[src/rtl/uart_imem_loader.sv]
// uart_imem_loader: receives a length-prefixed, big-endian word stream from a
// UART byte receiver and writes it into instruction memory while holding the
// CPU in reset.
// Optional feature: define LOADER_TIMEOUT_EN to abort a session into ERR when
// TIMEOUT_CYCLES clocks pass without a received byte while busy.
`timescale 1ns/1ps

module uart_imem_loader #(
  parameter int ROM_SIZE       = 256,
  parameter int TIMEOUT_CYCLES = 1000000
) (
  input  logic        clk,
  input  logic        reset_n,
  input  logic        load_start,
  input  logic        rx_valid,
  input  logic [7:0]  rx_data,
  output logic        wr_en,
  output logic [30:0] wr_addr,
  output logic [31:0] wr_data,
  output logic        cpu_hold,
  output logic        busy,
  output logic        done,
  output logic        err
);

  typedef enum logic [2:0] {
    S_IDLE, S_LEN_HI, S_LEN_LO, S_DATA, S_DONE, S_ERR
  } state_t;

  localparam logic [16:0] LP_ROM = 17'(ROM_SIZE);

  state_t      r_state, w_state_nxt;
  logic [15:0] r_count;
  logic [31:0] r_asm;
  logic [1:0]  r_bcnt;
  logic [28:0] r_word_idx;
  logic        r_wr_en;
  logic [30:0] r_wr_addr;
  logic [31:0] r_wr_data;

  logic [15:0] w_len;
  logic        w_len_big;
  logic [31:0] w_asm_nxt;
  logic        w_last_wr;
  logic        w_accept;
  logic        w_start;
  logic        w_busy;
  logic        w_timeout;

  assign w_len     = {r_count[15:8], rx_data};
  assign w_len_big = {1'b0, w_len} > LP_ROM;
  assign w_asm_nxt = {r_asm[23:0], rx_data};
  // word_idx is bumped together with the write latch, so during the write
  // pulse of the final word it already equals the word count.
  assign w_last_wr = r_wr_en && (r_word_idx == {13'd0, r_count});
  // A byte arriving during the final write pulse belongs to no word; drop it.
  assign w_accept  = (r_state == S_DATA) && rx_valid && !w_last_wr;
  assign w_start   = load_start && (r_state == S_IDLE || r_state == S_ERR);
  assign w_busy    = (r_state == S_LEN_HI) || (r_state == S_LEN_LO) ||
                     (r_state == S_DATA);

`ifdef LOADER_TIMEOUT_EN
  localparam int                LP_TW   = $clog2(TIMEOUT_CYCLES + 1);
  localparam logic [LP_TW-1:0]  LP_TLIM = LP_TW'(TIMEOUT_CYCLES - 1);
  logic [LP_TW-1:0] r_idle_cnt;

  // Idle clock counter: cleared by any byte and whenever no session is busy.
  always_ff @(posedge clk or negedge reset_n) begin
    if (!reset_n)                          r_idle_cnt <= '0;
    else if (!w_busy || rx_valid)          r_idle_cnt <= '0;
    else                                   r_idle_cnt <= r_idle_cnt + 1'b1;
  end

  assign w_timeout = w_busy && !rx_valid && (r_idle_cnt == LP_TLIM);
`else
  assign w_timeout = 1'b0;
`endif

  // State register.
  always_ff @(posedge clk or negedge reset_n) begin
    if (!reset_n) r_state <= S_IDLE;
    else          r_state <= w_state_nxt;
  end

  // Next-state logic.
  always_comb begin
    w_state_nxt = r_state;
    case (r_state)
      S_IDLE:   if (load_start) w_state_nxt = S_LEN_HI;
      S_LEN_HI: if (rx_valid)   w_state_nxt = S_LEN_LO;
      S_LEN_LO: if (rx_valid) begin
                  if (w_len == 16'd0)  w_state_nxt = S_DONE;
                  else if (w_len_big)  w_state_nxt = S_ERR;
                  else                 w_state_nxt = S_DATA;
                end
      S_DATA:   if (w_last_wr)  w_state_nxt = S_DONE;
      S_DONE:   w_state_nxt = S_IDLE;
      S_ERR:    if (load_start) w_state_nxt = S_LEN_HI;
      default:  w_state_nxt = S_IDLE;
    endcase
    if (w_timeout && !w_last_wr) w_state_nxt = S_ERR;
  end

  // Datapath: length capture, word assembly and the registered write port.
  always_ff @(posedge clk or negedge reset_n) begin
    if (!reset_n) begin
      r_count    <= '0;
      r_asm      <= '0;
      r_bcnt     <= '0;
      r_word_idx <= '0;
      r_wr_en    <= 1'b0;
      r_wr_addr  <= '0;
      r_wr_data  <= '0;
    end else begin
      r_wr_en <= 1'b0;
      if (w_start) begin
        r_count    <= '0;
        r_asm      <= '0;
        r_bcnt     <= '0;
        r_word_idx <= '0;
      end
      if (r_state == S_LEN_HI && rx_valid) r_count[15:8] <= rx_data;
      if (r_state == S_LEN_LO && rx_valid) r_count[7:0]  <= rx_data;
      if (w_accept) begin
        r_asm  <= w_asm_nxt;
        r_bcnt <= r_bcnt + 2'd1;
        if (r_bcnt == 2'd3) begin
          r_wr_en    <= 1'b1;
          r_wr_data  <= w_asm_nxt;
          r_wr_addr  <= {r_word_idx, 2'b00};
          r_word_idx <= r_word_idx + 29'd1;
        end
      end
    end
  end

  assign wr_en    = r_wr_en;
  assign wr_addr  = r_wr_addr;
  assign wr_data  = r_wr_data;
  assign busy     = w_busy;
  assign cpu_hold = w_busy || (r_state == S_ERR);
  assign done     = (r_state == S_DONE);
  assign err      = (r_state == S_ERR);

endmodule

[config.mk]
export PLATFORM = asap7
export DESIGN_NAME = uart_imem_loader
export DESIGN_NICKNAME = d
export VERILOG_FILES = /design/src/rtl/uart_imem_loader.sv
export SDC_FILE = /design/constraint.sdc
export NUM_CORES = 1
export LEC_CHECK = 0
export ABC_AREA = 1
export CORE_ASPECT_RATIO = 1.75
export CORE_MARGIN = 1.5
export CORE_UTILIZATION = 61
export CORNER = BC
export CTS_CLUSTER_SIZE = 14
export DETAILED_ROUTE_END_ITERATION = 10
export DONT_BUFFER_PORTS = 1
export PLACE_DENSITY = 0.87
export SYNTH_ARGS = -nofsm -noshare
export SYNTH_HDL_FRONTEND = slang
export SYNTH_SLANG_ARGS = --single-unit
[constraint.sdc]
# times in ps, capacitances in fF
create_clock -name clk -period 240 [get_ports clk]
set_input_delay 36 -clock clk [delete_from_list [all_inputs] [get_ports clk]]
set_output_delay 36 -clock clk [all_outputs]
set_load 0.5 [all_outputs]
[asap7_excerpts/config.mk]
# Some lines of asap7/config.mk
# A value set with ?= is a default, which the design's own settings replace.
export DONT_USE_CELLS          = *x1p*_ASAP7* *xp*_ASAP7*
export DONT_USE_CELLS          += SDF* ICG*
export PLACE_DENSITY ?= 0.60
export MIN_ROUTING_LAYER       ?= M2
export MIN_CLK_ROUTING_LAYER   ?= M4
export MAX_ROUTING_LAYER       ?= M7
[asap7_excerpts/tech.lef]
# Some lines of asap7/lef/asap7_tech_1x_201209.lef
LAYER M1
  TYPE ROUTING ;
  DIRECTION VERTICAL ;
  PITCH 0.036 ;
  WIDTH 0.018 ;
END M1
LAYER M2
  TYPE ROUTING ;
  DIRECTION HORIZONTAL ;
  WIDTH 0.018 ;
  PITCH 0.045 0.036 ;
END M2
LAYER M3
  TYPE ROUTING ;
  DIRECTION VERTICAL ;
  PITCH 0.036 ;
  WIDTH 0.018 ;
END M3
LAYER M4
  TYPE ROUTING ;
  DIRECTION HORIZONTAL ;
  PITCH 0.048 ;
  WIDTH 0.024 ;
END M4
LAYER M5
  TYPE ROUTING ;
  DIRECTION VERTICAL ;
  PITCH 0.048 ;
  WIDTH 0.024 ;
END M5
LAYER M6
  TYPE ROUTING ;
  DIRECTION HORIZONTAL ;
  PITCH 0.064 ;
  WIDTH 0.032 ;
END M6
LAYER M7
  TYPE ROUTING ;
  DIRECTION VERTICAL ;
  PITCH 0.064 ;
  WIDTH 0.032 ;
  TYPE ROUTING ;
  DIRECTION VERTICAL ;
END M7
# Some lines of asap7/lef/asap7sc7p5t_28_R_1x_220121a.lef
SITE asap7sc7p5t
  CLASS CORE ;
  SIZE 0.054 BY 0.270 ;
END asap7sc7p5t
[asap7_excerpts/setRC.tcl]
# Some lines of asap7/setRC.tcl
# kohm/um and fF/um, for estimates until the routed wires are extracted.
set_layer_rc -layer M2 -resistance 4.62311E-02 -capacitance 1.84542E-01
set_layer_rc -layer M3 -resistance 3.63251E-02 -capacitance 1.53955E-01
set_layer_rc -layer M4 -resistance 2.03083E-02 -capacitance 1.89434E-01
set_layer_rc -layer M5 -resistance 1.93005E-02 -capacitance 1.71593E-01
set_layer_rc -layer M6 -resistance 1.18619E-02 -capacitance 1.76146E-01
set_layer_rc -layer M7 -resistance 1.25311E-02 -capacitance 1.47030E-01
set_wire_rc -signal -resistance 3.23151E-02 -capacitance 1.73323E-01
set_wire_rc -clock -resistance 5.13971E-02 -capacitance 1.44549E-01
[asap7_excerpts/cells.lib]
/* Excerpt of the cell library that the flow read, with its values unchanged. It holds, for a
   selection of cell families, the type with the most total area after synthesis of the first run.
   Some cells of the worst setup path after synthesis of the first run are included. Delay tables
   are given for some arcs of that path, cut to the rows and columns near its slews and loads.
   Further tables are examples, with their first few index points only. Units and nominal
   conditions, the same in each file, are given once. Other cells, attributes and tables are
   omitted. */
/* asap7/lib/NLDM/asap7sc7p5t_INVBUF_RVT_FF_nldm_220122.lib.gz */
library (asap7sc7p5t_INVBUF_RVT_FF_nldm_211120) {
  delay_model : table_lookup;
  capacitive_load_unit (1,ff);
  leakage_power_unit : "1pW";
  time_unit : "1ps";
  voltage_unit : "1V";
  nom_temperature : 0;
  nom_voltage : 0.77;
  operating_conditions (PVT_0P77V_0C) {
    process : 1;
    temperature : 0;
    voltage : 0.77;
  }
  lu_table_template (delay_template_7x7_x1) {
    variable_1 : input_net_transition;
    variable_2 : total_output_net_capacitance;
  }
  cell (BUFx6f_ASAP7_75t_R) {
    area : 0.1458;
    pin (Y) {
      direction : output;
      function : "A";
      max_capacitance : 184.32;
      timing () {
        related_pin : "A";
        timing_sense : positive_unate;
        timing_type : combinational;
        cell_rise (delay_template_7x7_x1) {
          index_1 ("20, 40");
          index_2 ("2.88, 5.76, 11.52");
          values ( \
            "15.2904, 17.0001, 19.9247", \
            "18.7636, 20.5212, 23.5191" \
          );
        }
      }
    }
    pin (A) {
      direction : input;
      capacitance : 1.33316;
    }
  }
  cell (INVx2_ASAP7_75t_R) {
    area : 0.05832;
    pin (Y) {
      direction : output;
      function : "!A";
      max_capacitance : 92.16;
      timing () {
        related_pin : "A";
        timing_sense : negative_unate;
        timing_type : combinational;
        cell_fall (delay_template_7x7_x1) {
          index_1 ("20, 40");
          index_2 ("1.44, 2.88, 5.76");
          values ( \
            "7.02784, 9.84565, 14.151", \
            "8.81972, 12.6278, 18.3764" \
          );
        }
      }
    }
    pin (A) {
      direction : input;
      capacitance : 1.32045;
    }
  }
}
/* asap7/lib/NLDM/asap7sc7p5t_OA_RVT_FF_nldm_211120.lib.gz */
library (asap7sc7p5t_OA_RVT_FF_nldm_211120) {
  cell (OAI21x1_ASAP7_75t_R) {
    area : 0.11664;
    leakage_power () {
      value : 91.5746;
    }
    pin (Y) {
      direction : output;
      function : "(!A1 * !A2) + (!B)";
      max_capacitance : 46.08;
    }
    pin (A1) {
      direction : input;
      capacitance : 1.23921;
    }
    pin (A2) {
      direction : input;
      capacitance : 1.07892;
    }
    pin (B) {
      direction : input;
      capacitance : 1.37889;
    }
  }
}
/* asap7/lib/NLDM/asap7sc7p5t_SIMPLE_RVT_FF_nldm_211120.lib.gz */
library (asap7sc7p5t_SIMPLE_RVT_FF_nldm_250407) {
  lu_table_template (delay_template_7x7) {
    variable_1 : input_net_transition;
    variable_2 : total_output_net_capacitance;
  }
  cell (NAND2x1_ASAP7_75t_R) {
    area : 0.08748;
    cell_leakage_power : 73.0228;
    leakage_power () {
      value : 73.0228;
    }
    pin (Y) {
      direction : output;
      function : "(!A) + (!B)";
      max_capacitance : 46.08;
      timing () {
        related_pin : "A";
        timing_sense : negative_unate;
        timing_type : combinational;
        cell_fall (delay_template_7x7) {
          index_1 ("10, 20");
          index_2 ("0.72, 1.44");
          values ( \
            "6.52672, 8.19198", \
            "7.63134, 9.55224" \
          );
        }
      }
    }
    pin (A) {
      direction : input;
      capacitance : 1.07898;
    }
    pin (B) {
      direction : input;
      capacitance : 1.08055;
    }
  }
}
/* asap7/lib/NLDM/asap7sc7p5t_SEQ_RVT_FF_nldm_220123.lib */
library (asap7sc7p5t_SEQ_RVT_FF_nldm_220123) {
  lu_table_template (delay_template_7x7) {
    variable_1 : input_net_transition;
    variable_2 : total_output_net_capacitance;
  }
  power_lut_template (passive_power_template_7x1) {
    variable_1 : input_transition_time;
  }
  cell (DFFASRHQNx1_ASAP7_75t_R) {
    area : 0.37908;
    leakage_power () {
      value : 190.671;
    }
    pin (QN) {
      direction : output;
      function : "IQN";
      max_capacitance : 46.08;
      timing () {
        related_pin : "CLK";
        timing_sense : non_unate;
        timing_type : rising_edge;
        cell_fall (delay_template_7x7) {
          index_1 ("5, 10");
          index_2 ("2.88, 5.76");
          values ( \
            "46.7566, 56.3899", \
            "48.2945, 57.9249" \
          );
        }
      }
    }
    pin (CLK) {
      direction : input;
      capacitance : 0.503152;
      internal_power () {
        when : "(!D * !RESETN * !SETN * !QN)";
        rise_power (passive_power_template_7x1) {
          index_1 ("5, 10, 20");
          values ( \
            "0.3345, 0.32966, 0.324972" \
          );
        }
      }
    }
    pin (D) {
      direction : input;
      capacitance : 0.623429;
    }
    pin (RESETN) {
      direction : input;
      capacitance : 0.802909;
    }
    pin (SETN) {
      direction : input;
      capacitance : 1.16446;
    }
    ff (IQN,IQNN) {
      clear : "!SETN";
      clocked_on : "CLK";
      next_state : "!D";
      preset : "!RESETN";
    }
  }
}
# Yosys cells after proc, flatten, opt, wreduce, memory -nomap -nowiden

Cells that the tools add are included.

Bits in registers: 136
Bits in read-only memories: 0
Bits in latches: 0
Input port bits: 12
Output and inout bits: 68
Logic and storage cells: 61
Memory bits (writable): 0
Memories kept: 0

$add $sub $neg: 2
Muxes and demuxes: 19
Shift-type cells: 0
Bitwise logic cells: 0
Multiply operators: 0
Magnitude comparators: 1
Div/mod/pow operators: 0
Reductions and logical operators: 19
Eq/ne operators: 11

Operators by type and width:

| kind                                                                             | number |
|---|---|
| 29-bit 2-to-1 mux                                                                | 3 |
| 24-bit 2-to-1 mux                                                                | 2 |
| 29-bit by 1-bit adder with 29-bit output, second input constant                  | 1 |
| 29-bit by 16-bit == test with 1-bit output                                       | 1 |
| 3-bit 2-to-1 mux                                                                 | 6 |
| 16-bit by 9-bit greater-than comparator with 1-bit output, second input constant | 1 |
| 16-bit zero test                                                                 | 1 |
| 16-bit 2-to-1 mux                                                                | 1 |
| 8-bit 2-to-1 mux                                                                 | 2 |
| 3-bit one-hot mux with 4 select lines                                            | 1 |
| 3-bit by 2-bit == test with 1-bit output, second input constant                  | 2 |
| 3-bit == test, second input constant                                             | 2 |
| 1-bit logical AND                                                                | 6 |
| 2-bit != test, second input constant                                             | 3 |
| 2-bit nonzero test                                                               | 3 |
| 1-bit logical OR                                                                 | 4 |
| 2-bit 2-to-1 mux                                                                 | 2 |
| 4-bit AND reduction                                                              | 1 |
| 3-bit by 1-bit == test with 1-bit output, second input constant                  | 1 |
| 3-bit zero test                                                                  | 1 |
| 2-bit by 1-bit adder with 2-bit output, second input constant                    | 1 |
| 2-bit == test, second input constant                                             | 1 |
| 1-bit 2-to-1 mux                                                                 | 2 |
| 2-bit by 1-bit != test with 1-bit output, second input constant                  | 1 |
| other kinds (3)                                                                  | 3 |

# Logic depth before layout (Yosys ltp)

Gate-level depths: netlist of the first run.

Word-level depth: 6
Depth in mapped cells: 12
Mapped depth without buffers: 11

# Worst setup path after synthesis of the first run

Ideal clock, no wire load.

Kind: register to register
From: reg r_state[1]
To: reg r_word_idx[4]
Cell stages (with the launch flop): 12
Required time: 224.9 ps
Buffers on the path: 1
Setup slack: 12.1 ps
Period minus slack after synthesis: 227.9 ps
Library setup time: 15.1 ps
Arrival time: 212.7 ps
Cells stage by stage: DFFASRHQNx1 INVx2 NOR2x1 NAND2x1 OAI21x1 NAND2x2 INVx2 NAND2x2 BUFx6f AND3x1 NAND2x1 OAI21x1

Cells in the longest elaborated chain, start to end: 6
Elaborated cells between the ends (all ways): 10
Classes of those cells: eq/ne (2); mux (3); reduce/logical (5)

RTL lines:

| item                                             | RTL line | RTL |
|---|---|---|
| from (decl)                                      | 32       | `state_t r_state, w_state_nxt;` |
| from (signal assigned)                           | 82       | `else r_state <= w_state_nxt;` |
| 3-bit == test or 3-bit zero test (tied branches) | 58       | `assign w_start = load_start && (r_state == S_IDLE \|\| r_state == S_ERR);` |
| 1-bit logical OR                                 | 58       |  |
| 1-bit logical AND                                | 58       |  |
| 29-bit 2-to-1 mux                                | 116      | `if (w_start) begin` |
| 29-bit 2-to-1 mux                                | 127      | `if (r_bcnt == 2'd3) begin` |
| 29-bit 2-to-1 mux (*)                            | 124      | `if (w_accept) begin` |
| to (signal assigned)                             | 131      | `r_word_idx <= r_word_idx + 29'd1;` |
| to (decl)                                        | 36       | `logic [28:0] r_word_idx;` |

Mark *: on every way between the ends. The rest lies on a longest branch, timed or not.
A chain may end at the register's enable or synchronous reset.

# Worst setup path in the final report of the first run

From: reg r_state[0]
To: reg r_asm[6]

Cells in the longest elaborated chain, start to end: 4
Elaborated cells between the ends (all ways): 9
Classes of those cells: eq/ne (2); mux (1); reduce/logical (6)

RTL lines:

| item                                                                   | RTL line | RTL |
|---|---|---|
| 3-bit by 2-bit == test with 1-bit output, or another cell as far along | 57       | `assign w_accept = (r_state == S_DATA) && rx_valid && !w_last_wr;` |
| 1-bit logical AND or 1-bit logical OR (tied branches)                  | 57, 58   |  |
| 1-bit logical AND (on tied branches)                                   | 57, 58   |  |
| 24-bit 2-to-1 mux or 2-bit nonzero test (tied branches)                | -        |  |
| to (signal assigned)                                                   | 125      | `r_asm <= w_asm_nxt;` |
| to (decl)                                                              | 34       | `logic [31:0] r_asm;` |

Several ways; a longest one is shown, not always the timed one.

# Use of the excerpt's cells after synthesis of the first run

Instances and area:

| cell                          | number | total area (µm²) |
|---|---|---|
| DFFASRHQNx1                   | 136    | 51.555 |
| NAND2x1                       | 194    | 16.971 |
| OAI21x1                       | 127    | 14.813 |
| BUFx6f                        | 11     | 1.604 |
| INVx2                         | 4      | 0.233 |
| types not in the excerpt (25) | 465    | 42.165 |
| total                         | 937    | 127.342 |

# Slew, load and delay along the worst setup path after synthesis of the first run

Ideal clock, no wire load.

Kind: register to register
Clock arrival at the launching flip-flop: 0.0 ps

Arcs:

| cell        | arc     | edge in and out | input transition (ps) | load capacitance (fF) | arc delay (ps) | output arrival (ps) |
|---|---|---|---|---|---|---|
| DFFASRHQNx1 | CLK->QN | rise->fall      | 0.0                   | 4.09                  | 49.3           | 49.3 |
| INVx2       | A->Y    | fall->rise      | 32.6                  | 2.84                  | 13.5           | 62.7 |
| NOR2x1      | B->Y    | rise->fall      | 16.2                  | 1.08                  | 9.4            | 72.1 |
| NAND2x1     | B->Y    | fall->rise      | 16.1                  | 3.14                  | 16.7           | 88.7 |
| OAI21x1     | B->Y    | rise->fall      | 25.4                  | 4.09                  | 19.0           | 107.8 |
| NAND2x2     | B->Y    | fall->rise      | 25.8                  | 6.81                  | 20.5           | 128.3 |
| INVx2       | A->Y    | rise->fall      | 26.6                  | 2.22                  | 9.3            | 137.6 |
| NAND2x2     | B->Y    | fall->rise      | 11.3                  | 9.97                  | 20.2           | 157.8 |
| BUFx6f      | A->Y    | rise->rise      | 37.7                  | 8.24                  | 21.4           | 179.2 |
| AND3x1      | A->Y    | rise->rise      | 12.5                  | 1.08                  | 19.2           | 198.5 |
| NAND2x1     | A->Y    | rise->fall      | 11.2                  | 1.38                  | 8.2            | 206.7 |
| OAI21x1     | B->Y    | fall->rise      | 12.6                  | 0.62                  | 6.0            | 212.7 |

Arrival time: 212.7 ps
Required time: 224.9 ps
Setup slack: 12.1 ps

==> results of run 1 <==
[layout make-up]
cell class              instances  area (um^2)
clock buffers                  18         3.44
inverters                     154         6.81
repair buffers                 97         9.59
flip-flops and latches        136         51.6
tie cells                     138         6.04
fillers                      1015         58.3
clock inverters                14         2.42
well taps                     140         4.08
multi-input cells             590         63.9
[layer usage]
metal	vias up	wire, um	GRT usage, %
M7	-	0	0
M2	4760	809	21.0
M4	79	267	2.86
M6	0	0	0
M5	0	93	3.10
M3	555	1450	23.2
M1	3189	-	-
[what timing repair did]
action | 4_1_cts | 5_1_grt
hold buffers | 24 | 1
setup buffers | 0 | 12
hold endpoints to repair | 168 | 7
endpoints found under the setup margin | 0 | 14
[registers in the layout, indices dropped and copies added, names as in the netlist]
signal      count
r_asm          24
r_bcnt          2
r_count        16
r_state         3
r_word_idx     29
wr_addr        29
wr_data        32
wr_en           1
[cell families (layout without fill, tap and decap cells)]
kind of cell    after synthesis  count (layout)  synth area share [%]
compound gates              176             176                  15.8
xor+xnor                     24              24                  3.08
buf+inv                     209             283                  9.42
flops                       136             136                  40.5
other cells                   2             138                0.0687
simple gates                390             390                  31.2
[final timing paths]
check / from / endpoint / depth (start not counted)
max: r_state[0]$_DFFE_PN0P_ / r_asm[6]$_DFFE_PN0P_ / 9
min reg2reg: r_asm[20]$_DFFE_PN0P_ / r_asm[20]$_DFFE_PN0P_ / 1
max reg2reg: r_state[0]$_DFFE_PN0P_ / r_asm[6]$_DFFE_PN0P_ / 9
max in group asynchronous: reset_n / r_asm[16]$_DFFE_PN0P_ / 3
min: reset_n / wr_data[29]$_DFFE_PN0P_ / 3
min in group clk: rx_valid / r_count[3]$_DFFE_PN0P_ / 2
[metrics by stage]
step	util (%)	std cells	hold slack (ps)	setup WS, ps	cell area [um^2]
2_1_floorplan	-	1073	19.1	12.1	133
3_3_place_gp	67.2	1218	27.0	14.0	138
3_5_place_dp	67.2	1218	27.1	11.1	138
4_1_cts	70.9	1274	0.347	1.40	146
5_1_grt	71.7	1287	2.69	-1.60	148
6_report	71.7	1287	-1.96	-1.14	148
[worst register-to-register path, stage by stage (launching register included)]
cell         delay [ps]
DFFASRHQNx1          55
NOR2x1               17
NAND2x1              18
OAI21x1              20
NAND2x2              19
BUFx12f              20
NAND2x2              11
BUFx6f               21
OAI21x1              28
BUFx2                16
[cell usage in the layout (no fill, tap or decap), drive strengths merged]
master / instances
NAND2: 197
INV: 163
DFFASRHQN: 136
TIEHI: 136
OAI21: 127
BUF: 115
NAND3: 67
NOR2: 60
AND2: 29
AND3: 18
XOR2: 17
AO32: 16
AO21: 12
AOI21: 11
AND4: 9
OA21: 9
XNOR2: 7
OR4: 5
CKINVDC: 5
NOR3: 4
TIELO: 2
OR3: 1
AOI211: 1
[power by group through the flow]
| stage | Sequential, mW | Clock [mW] | Combinational [mW] |
|---|---|---|---|
| final | 0.803 | 0.854 | 1.05 |
| after global routing | 0.808 | 0.883 | 1.09 |
| after CTS | 0.803 | 0.855 | 0.986 |
| after detailed placement | 0.815 | 0 | 0.941 |
| after global placement | 0.812 | 0 | 0.928 |
| after floorplan | 0.804 | 0 | 0.851 |
==> impl_results.md, run 1 <==
- Cells after Synth: 937
- Post-DP HPWL: 1860 um
- Setup_tns: -2.86 ps
- Vias per inst: 6.67
- Clock Tree Buf Depth: 2
- GRT Total Usage: 10.4%
- Fin crit period: 241 ps
- Worst slew pin tran: 514 ps
- WS Path Type: reg2reg
- Area leader, netlist: DFFASRHQNx1
- Largest net degree at the start of global routing: 137
- Final worst slack: -1.14 ps
- TritonCTS clock tree: built
- CTS H-tree depth: 4
- Skew final: 4.79 ps
- Top_reg_cell synth: DFFASRHQNx1
- Worst Path Required: 287 ps
- Fmax: 4.15 GHz
- NetSw: 1.16 mW
- Buf/Inv on CP: 3
- CTS buffer count: 17
- Failing checks: hold timing, slew limit, setup timing
- Clk pwr share: 31.5%
- Via count: 8583
- R2R setup slack: -1 ps
- Reg clk slew, reported paths: 14 ps
- Hold slack: -1.96 ps
- Worst path slowest cell: DFFASRHQNx1
- Leakage power: 77.4 nW
- Core Area: 206 um^2
- Cell variety after synth: 30
- Layout net count: 1146
- Warnings, synthesis: 1
- # setup viols final: 4
- Share of layout cells above drive strength 1: 17.1%
- CTS root buf: BUFx4
- VDD IR max: 8110 uV
- Antenna Nets Post-Route: 0
- Pwr dens: 18300 mW/mm^2
- Largest cells by area after synthesis: DFFASRHQNx1 (40%), NAND2x1 (13%), OAI21x1 (12%)
- Slew Viols, Final: 92
- Standard-cell rows: 70
- Starting Density: 61.8%
- Status: finished with violations
- First-pass GRT wire length: 4090 um
- Max_cap viols: 0
- Layout overhead on the synthesized area: 16.1%
- Startpoint class of the critical path: register
- Flops & latches, synth: 136
- Top-count cell post-synth: NAND2x1
- RePlAce Congestion: 0.584
- Area share of the largest cell type after synthesis: 40.5%
- Register area share after synthesis: 40.5%
- ANT cells: 0
- Relative slew margins: -60.6%
- Final wirelength: 2620 um
- Synthesized area: 127 um^2
- Top cells by count, synth: NAND2x1 (194), INVx1 (150), DFFASRHQNx1 (136), OAI21x1 (127), NAND3x1 (67)
- Final hold violation count: 1
- Worst-Skew Late Latency: 63 ps
- IO buf count: 0
- Final period util: 100%
- Asr flop ratio synth: 100%
- Hold Path Class: in2async
- Detail-routed net length per standard cell: 2.04 um
- Syn_area_per_cell: 0.136 um^2
- Crit-path max FO: 26
- Slowest Stage Delay on Critical Path: 55 ps
- Internal Pwr Total: 1.55 mW
- Setup crit end kind: register
- Sw Ratio: 42.7%
- Die Ht: 22.1 um
- Die Area: 308 um^2
- Top cell family by delay on the critical path: simple AND/OR/NAND/NOR gates
- Detailed router's first-iteration violation count: 247
- I/O pin count: 80
- Vias in the first global route: 7826
- TritonRoute pass-1 iters: 4
- Comb pwr share: 38.9%
- GRT Residual Overflow: 0
- DIE WIDTH: 13.9 um
- Drt drc: 0
- Total chip power: 2.71 mW
- CP Cell Sequence: NOR2x1 > NAND2x1 > OAI21x1 > NAND2x2 > BUFx12f > NAND2x2 > BUFx6f > OAI21x1 > BUFx2
- Reg power frac: 29.6%
- CTS sink count: 136
- CP arrival: 289 ps
Power figures use the tool's default switching activity.
==> inputs of run 2 (changes only) <==
--- a/config.mk
+++ b/config.mk
@@ -5,7 +5,6 @@
 export SDC_FILE = /design/constraint.sdc
 export NUM_CORES = 1
 export LEC_CHECK = 0
-export ABC_AREA = 1
 export CORE_ASPECT_RATIO = 1.75
 export CORE_MARGIN = 1.5
 export CORE_UTILIZATION = 61
==> run 2 against run 1 <==
The run ends with setup timing unresolved. Sequential power is 64% higher. Register-to-register slack got worse by 25 ps. Final cell count decreased by 16%. Design area shrank 14%. Sequential cell count did not move. Critical path depth unchanged. Largest cell class is now flip-flops and latches.
==> impl_results.md, run 2 <==
- Fmax: 3.76 GHz
- TritonRoute pass-1 iters: 4
- Total chip power: 3.57 mW
- First-pass GRT wire length: 3830 um
- I/O pin count: 80
- CP arrival: 323 ps
- Detail-routed net length per standard cell: 2.30 um
- VDD IR max: 14200 uV
- Final worst slack: -26.2 ps
- Area share of the largest cell type after synthesis: 50.5%
- Skew final: 6.47 ps
- Finished Cell Area: 127 um^2
- CTS root buf: BUFx4
- Top-count cell post-synth: DFFASRHQNx1
- GRT Total Usage: 11.7%
- Via count: 7834
- DIE WIDTH: 12.8 um
- Largest net degree at the start of global routing: 137
- Die Area: 257 um^2
- Largest cells by area after synthesis: DFFASRHQNx1 (51%), OA21x2 (8.1%), OAI21x1 (5.4%)
- Leakage power: 72.7 nW
- Drt drc: 0
- Antenna Nets Post-Route: 0
- Main combinational cell family by area after synthesis: compound AO/OA/AOI/OAI gates
- Cell variety after synth: 39
- Setup crit end kind: register
- Area leader, netlist: DFFASRHQNx1
- Register area share after synthesis: 50.5%
- Die Ht: 20.1 um
- Max FFs per register: 32
- Sw Ratio: 34.1%
- DR WL M4: 308 um
- Cells after Synth: 700
- Simple-Gate Fraction of Synth Area: 16.8%
- Comb pwr share: 37.9%
- WS Path Type: reg2reg
- Vias per inst: 7.24
- Worst Path Required: 297 ps
- ANT cells: 0
- Most frequent cells in the layout: DFFASRHQNx1 (136), TIEHIx1 (136), INVx1 (99)
- Finished Core Util: 77.8%
- Relative slew margins: 26.9%
- Starting Density: 62.7%
- Warnings, synthesis: 1
- Top_reg_cell synth: DFFASRHQNx1
- Post-DP HPWL: 1670 um
- RSZ-0062 raised after global routing: true
- Final hold violation count: 0
- Share of layout cells above drive strength 1: 31.1%
- Final period util: 111%
- Synthesized area: 102 um^2
- Layout net count: 959
- Area fraction in compound gates after synthesis: 22.6%
- Flops & latches, synth: 136
- Hold Path Class: in2reg
- Crit-path max FO: 8
- Layout overhead on the synthesized area: 24.0%
- Setup_tns: -2277 ps
- Final wirelength: 2490 um
- NetSw: 1.22 mW
- Pwr dens: 28200 mW/mm^2
- GRT Residual Overflow: 0
- Clock Tree Buf Depth: 2
- Reg power frac: 37.1%
- RePlAce Congestion: 0.639
- # setup viols final: 119
- Dpl cell area: 116 um^2
- Failing checks: setup timing
- Clk pwr share: 25.0%
- Startpoint class of the critical path: register
- CTS buffer count: 17
- HP Start: rx_data[0]
- Fin crit period: 266 ps
- Core Area: 163 um^2
- Max_cap viols: 0
- Slew Viols, Final: 0
- Routed length on M2: 641 um
- Worst slew pin tran: 234 ps
- CTS H-tree depth: 4
- Reg clk slew, reported paths: 14 ps
- Syn_area_per_cell: 0.146 um^2
- Critical Path Start: r_count[15]$_DFFE_PN0P_
- Origin of the critical flop-to-flop path: r_count[15]$_DFFE_PN0P_
- Detailed router's first-iteration violation count: 186
- Post-synthesis adder-cell area fraction: 0%
- Status: finished with violations
- Standard-cell rows: 62
- Asr flop ratio synth: 100%
- Worst-Skew Late Latency: 65 ps
- Internal Pwr Total: 2.35 mW
- M3 routed WL: 1400 um
- Vias in the first global route: 7357
- CTS sink count: 136
- IO buf count: 0
- Max layer used: M5
- Top cells by count, synth: DFFASRHQNx1 (136), INVx1 (100), OA21x2 (81), AO21x1 (50), NAND2x1 (50)
- XOR/XNOR Fraction of Synth Area: 1.57%
- TritonCTS clock tree: built
## run 2: cell count changes after synthesis, sizes merged, moves of 10 or more
cell / before / now
OA21: 9 / 81
NAND3: 67 / 1
OR4: 5 / 15
NAND2: 197 / 52
AO21: 12 / 50
NOR2: 60 / 19
OAI21: 127 / 47
OR3: 1 / 44
INV: 154 / 101
AO32: 16 / 3
AND2: 29 / 9
## run 2: path summary, 6_finish.rpt
check                                          end  slack [ps]  cells past startpoint
setup reg to reg           r_word_idx[8]$_DFF_PN0_         -26                      9
setup / recovery           r_word_idx[8]$_DFF_PN0_         -26                      9
hold / removal              r_count[0]$_DFFE_PN0P_           2                      3
max in group asynchronous  wr_data[11]$_DFFE_PN0P_         161                      3
min in group asynchronous  wr_addr[19]$_DFFE_PN0P_           3                      3
hold reg to reg             wr_addr[2]$_DFFE_PN0P_          41                      1
## run 2: what timing repair did
action / CTS / global route
setup buffers: 13 / 1
hold buffers: 23 / 1
pin swaps: 16 / 4
gates cloned: 7 / 1
endpoints found under the hold margin: 171 / 1
endpoints found under the setup margin: 119 / 119
## run 2: worst max-delay path, cell delays in order (launching register included)
cell and delay [ps]:
DFFASRHQNx1 47, XOR2x2 24, OR4x1 24, OR5x1 26, OR4x2 42, BUFx6f 18
NAND2x2 21, BUFx4f 24, AOI211x1 10, AO21x1 19
## run 2: power groups by stage
stage / clock network [mW] / logic [mW] / registers [mW]
2_1_floorplan: 0 / 1.04 / 1.31
3_3_place_gp: 0 / 1.23 / 1.32
3_5_place_dp: 0 / 1.25 / 1.33
4_1_cts: 0.890 / 1.33 / 1.32
5_1_grt: 0.921 / 1.41 / 1.34
6_report: 0.892 / 1.35 / 1.32
## run 2: cells by family after synthesis
| family | Yosys count |
|---|---|
| buffers and inverters | 150 |
| flip-flops | 136 |
| AO/OA/AOI/OAI | 215 |
| AND/OR/NAND/NOR | 187 |
| XOR/XNOR | 10 |
| other | 2 |
## run 2: area by class of cell
| cell class | instances | area [um^2] |
|---|---|---|
| Multi-Input combinational cell | 415 | 42.6 |
| Fill cell | 698 | 36.2 |
| Clock inverter | 8 | 0.700 |
| Tie cell | 138 | 6.04 |
| Clock buffer | 22 | 4.42 |
| Sequential cell | 136 | 51.6 |
| Timing Repair Buffer | 138 | 13.2 |
| Inverter | 101 | 4.48 |
| Tap cell | 124 | 3.62 |
## run 2: metrics by stage
step                      setup WS [ps]  instances  hold slack, ps
after floorplan                   -19.0        836            19.1
after global placement            -14.6       1007            27.0
after detailed placement          -19.3       1007            27.0
after CTS                         -18.4       1080            2.30
after global routing              -27.4       1082           0.756
final                             -26.2       1082            2.47
## run 2: layer usage
layer | up-vias | track usage [%]
M7 | - | 0
M6 | 0 | 0
M5 | 0 | 4.90
M4 | 126 | 3.12
M3 | 740 | 27.0
M2 | 4270 | 21.3
M1 | 2698 | -
==> inputs of run 3 (changes only) <==
--- a/config.mk
+++ b/config.mk
@@ -13,6 +13,7 @@
 export DETAILED_ROUTE_END_ITERATION = 10
 export DONT_BUFFER_PORTS = 1
 export PLACE_DENSITY = 0.87
+export SETUP_SLACK_MARGIN = 5.0
 export SYNTH_ARGS = -nofsm -noshare
 export SYNTH_HDL_FRONTEND = slang
 export SYNTH_SLANG_ARGS = --single-unit
==> run 3 against run 2 <==
The run ends with hold timing, setup timing unresolved. Largest power group is now sequential cells. Fmax up 3.0%. Worst setup slack better by 7.7 ps. First-iteration DRC count grew 15%. Clock power is 6.1% lower. Worst hold slack lost 10 ps. Power fell by 2.6%. Clock skew is 0.10 ps lower. Die area is the same. Register-to-register slack better by 8 ps.
==> impl_results.md, run 3 (synthesized netlist as in run 2, its figures left out) <==
- Skew final: 6.37 ps
- Detailed router's first-iteration violation count: 214
- Finished Core Util: 76.6%
- Reg2Reg Depth: 9
- Setup crit end kind: register
- Leakage power: 70.0 nW
- TritonRoute pass-1 iters: 4
- Die Area: 257 um^2
- Largest net degree at the start of global routing: 137
- Layout net count: 941
- Most frequent cells in the layout: DFFASRHQNx1 (136), TIEHIx1 (136), INVx1 (99)
- Pwr dens: 27900 mW/mm^2
- Max FFs per register: 32
- FILL cells: 721
- Crit-path max FO: 8
- Layout overhead on the synthesized area: 22.1%
- Slew Viols, Final: 0
- Worst Path Required: 287 ps
- CTS root buf: BUFx4
- CTS H-tree depth: 4
- Via count: 7526
- Sw Ratio: 34.4%
- # setup viols final: 117
- Detail-routed net length per standard cell: 2.16 um
- Finished Cell Area: 125 um^2
- Relative slew margins: 5.31%
- GRT Residual Overflow: 0
- Dpl cell area: 116 um^2
- Share of layout cells above drive strength 1: 29.9%
- RSZ-0062 raised after global routing: true
- Hold slack: -7.55 ps
- Final wirelength: 2300 um
- Reg clk slew, reported paths: 13 ps
- CTS buffer count: 17
- Antenna Nets Post-Route: 0
- DIE WIDTH: 12.8 um
- Max_cap viols: 0
- WS Path Type: reg2reg
- Origin of the critical flop-to-flop path: r_word_idx[13]$_DFF_PN0_
- NetSw: 1.20 mW
- I/O pin count: 80
- Worst-Skew Late Latency: 64 ps
- Post-DP HPWL: 1670 um
- Standard-cell rows: 62
- Fin crit period: 258 ps
- Clk pwr share: 24.1%
- Placed Instances: 1001
- CP arrival: 306 ps
- VDD IR max: 13600 uV
- Comb pwr share: 37.9%
- CTS sink count: 136
- Status: finished with violations
- Fin cells: 1065
- ANT cells: 0
- Fmax: 3.87 GHz
- Startpoint class of the critical path: register
- First-pass GRT wire length: 3580 um
- Drt drc: 0
- Vias per inst: 7.07
- Die Ht: 20.1 um
- Final period util: 108%
- Clock Tree Buf Depth: 2
- IO buf count: 0
- Core Area: 163 um^2
- Starting Density: 62.7%
- Final hold violation count: 23
- Worst slew pin tran: 303 ps
- Vias in the first global route: 6980
- Failing checks: hold timing, setup timing
- GRT Total Usage: 10.8%
- Reg power frac: 38.0%
- RePlAce Congestion: 0.628
- TritonCTS clock tree: built
- Critical Path Start: r_word_idx[13]$_DFF_PN0_
- Internal Pwr Total: 2.28 mW
- Final worst slack: -18.5 ps
- Hold Path Class: in2async
run 3: cell types whose count changed in the layout (fill, tap and decap cells not counted), sizes merged:
cell	change
NAND2	-1
BUF	-16
AND2	-1
INV	+2
AO21	-1
run 3: stage by stage:
step | setup slack (ps) | total power, mW | hold slack, ps | setup TNS, ps
after global routing | -26.0 | 3.57 | 0.542 | -2249
after detailed placement | -18.4 | 2.59 | 27.1 | -1445
after global placement | -16.3 | 2.56 | 27.0 | -1186
after CTS | -13.4 | 3.46 | 1.69 | -902
final | -18.5 | 3.47 | -7.55 | -1522
after floorplan | -18.9 | 2.35 | 19.1 | -884
run 3: area by class of cell:
cell class	count	area (um^2)	area share (%)
clock buffers	21	3.92	3.15
clock inverters	10	0.860	0.691
inverters	101	4.48	3.59
multi-input cells	412	42.2	33.9
flip-flops and latches	136	51.6	41.4
well taps	124	3.62	2.90
tie cells	138	6.04	4.85
repair buffers	123	11.9	9.54
run 3: what timing repair did:
item,in CTS,in global routing
hold endpoints to repair,171,0
gates cloned,2,0
hold buffers,22,0
setup buffers,8,1
endpoints found under the setup margin,119,119
pin swaps,4,3
run 3: power groups by stage:
stage	sequential [mW]	combinational [mW]	clock, mW
4_1_cts	1.31	1.31	0.838
6_report	1.32	1.32	0.838
2_1_floorplan	1.31	1.04	0
3_5_place_dp	1.33	1.26	0
5_1_grt	1.33	1.37	0.865
3_3_place_gp	1.32	1.24	0
run 3: metal layers:
metal  wire (um)  part of all wire [%]  vias up  global-route usage (%)
M7             5                  0.22        -                   0.218
M6             0                     0        2                  0.0244
M5           120                   5.2        2                    4.22
M4           275                    12      115                    3.51
M3          1280                    56      652                    24.3
M2           623                    27     4096                    20.4
M1             -                     -     2659                       -
run 3: worst paths after layout:
check | to | slack, ps
worst max-delay path | wr_data[21]$_DFFE_PN0P_ | -18
worst min register to register | wr_addr[2]$_DFFE_PN0P_ | 42
max in group asynchronous | r_word_idx[11]$_DFF_PN0_ | 144
min in group clk | r_count[12]$_DFFE_PN0P_ | 3
worst min-delay path | r_word_idx[28]$_DFF_PN0_ | -8
worst max register to register | wr_data[21]$_DFFE_PN0P_ | -18
run 3: worst max-delay path, cell delays in order, from the launching register on:
cell,delay (ps)
DFFASRHQNx1,45
XOR2x2,21
OR4x1,26
OR5x1,26
OR4x2,42
NAND2x2,17
INVx4,14
BUFx6f,20
NAND2x1,9
OA21x2,17
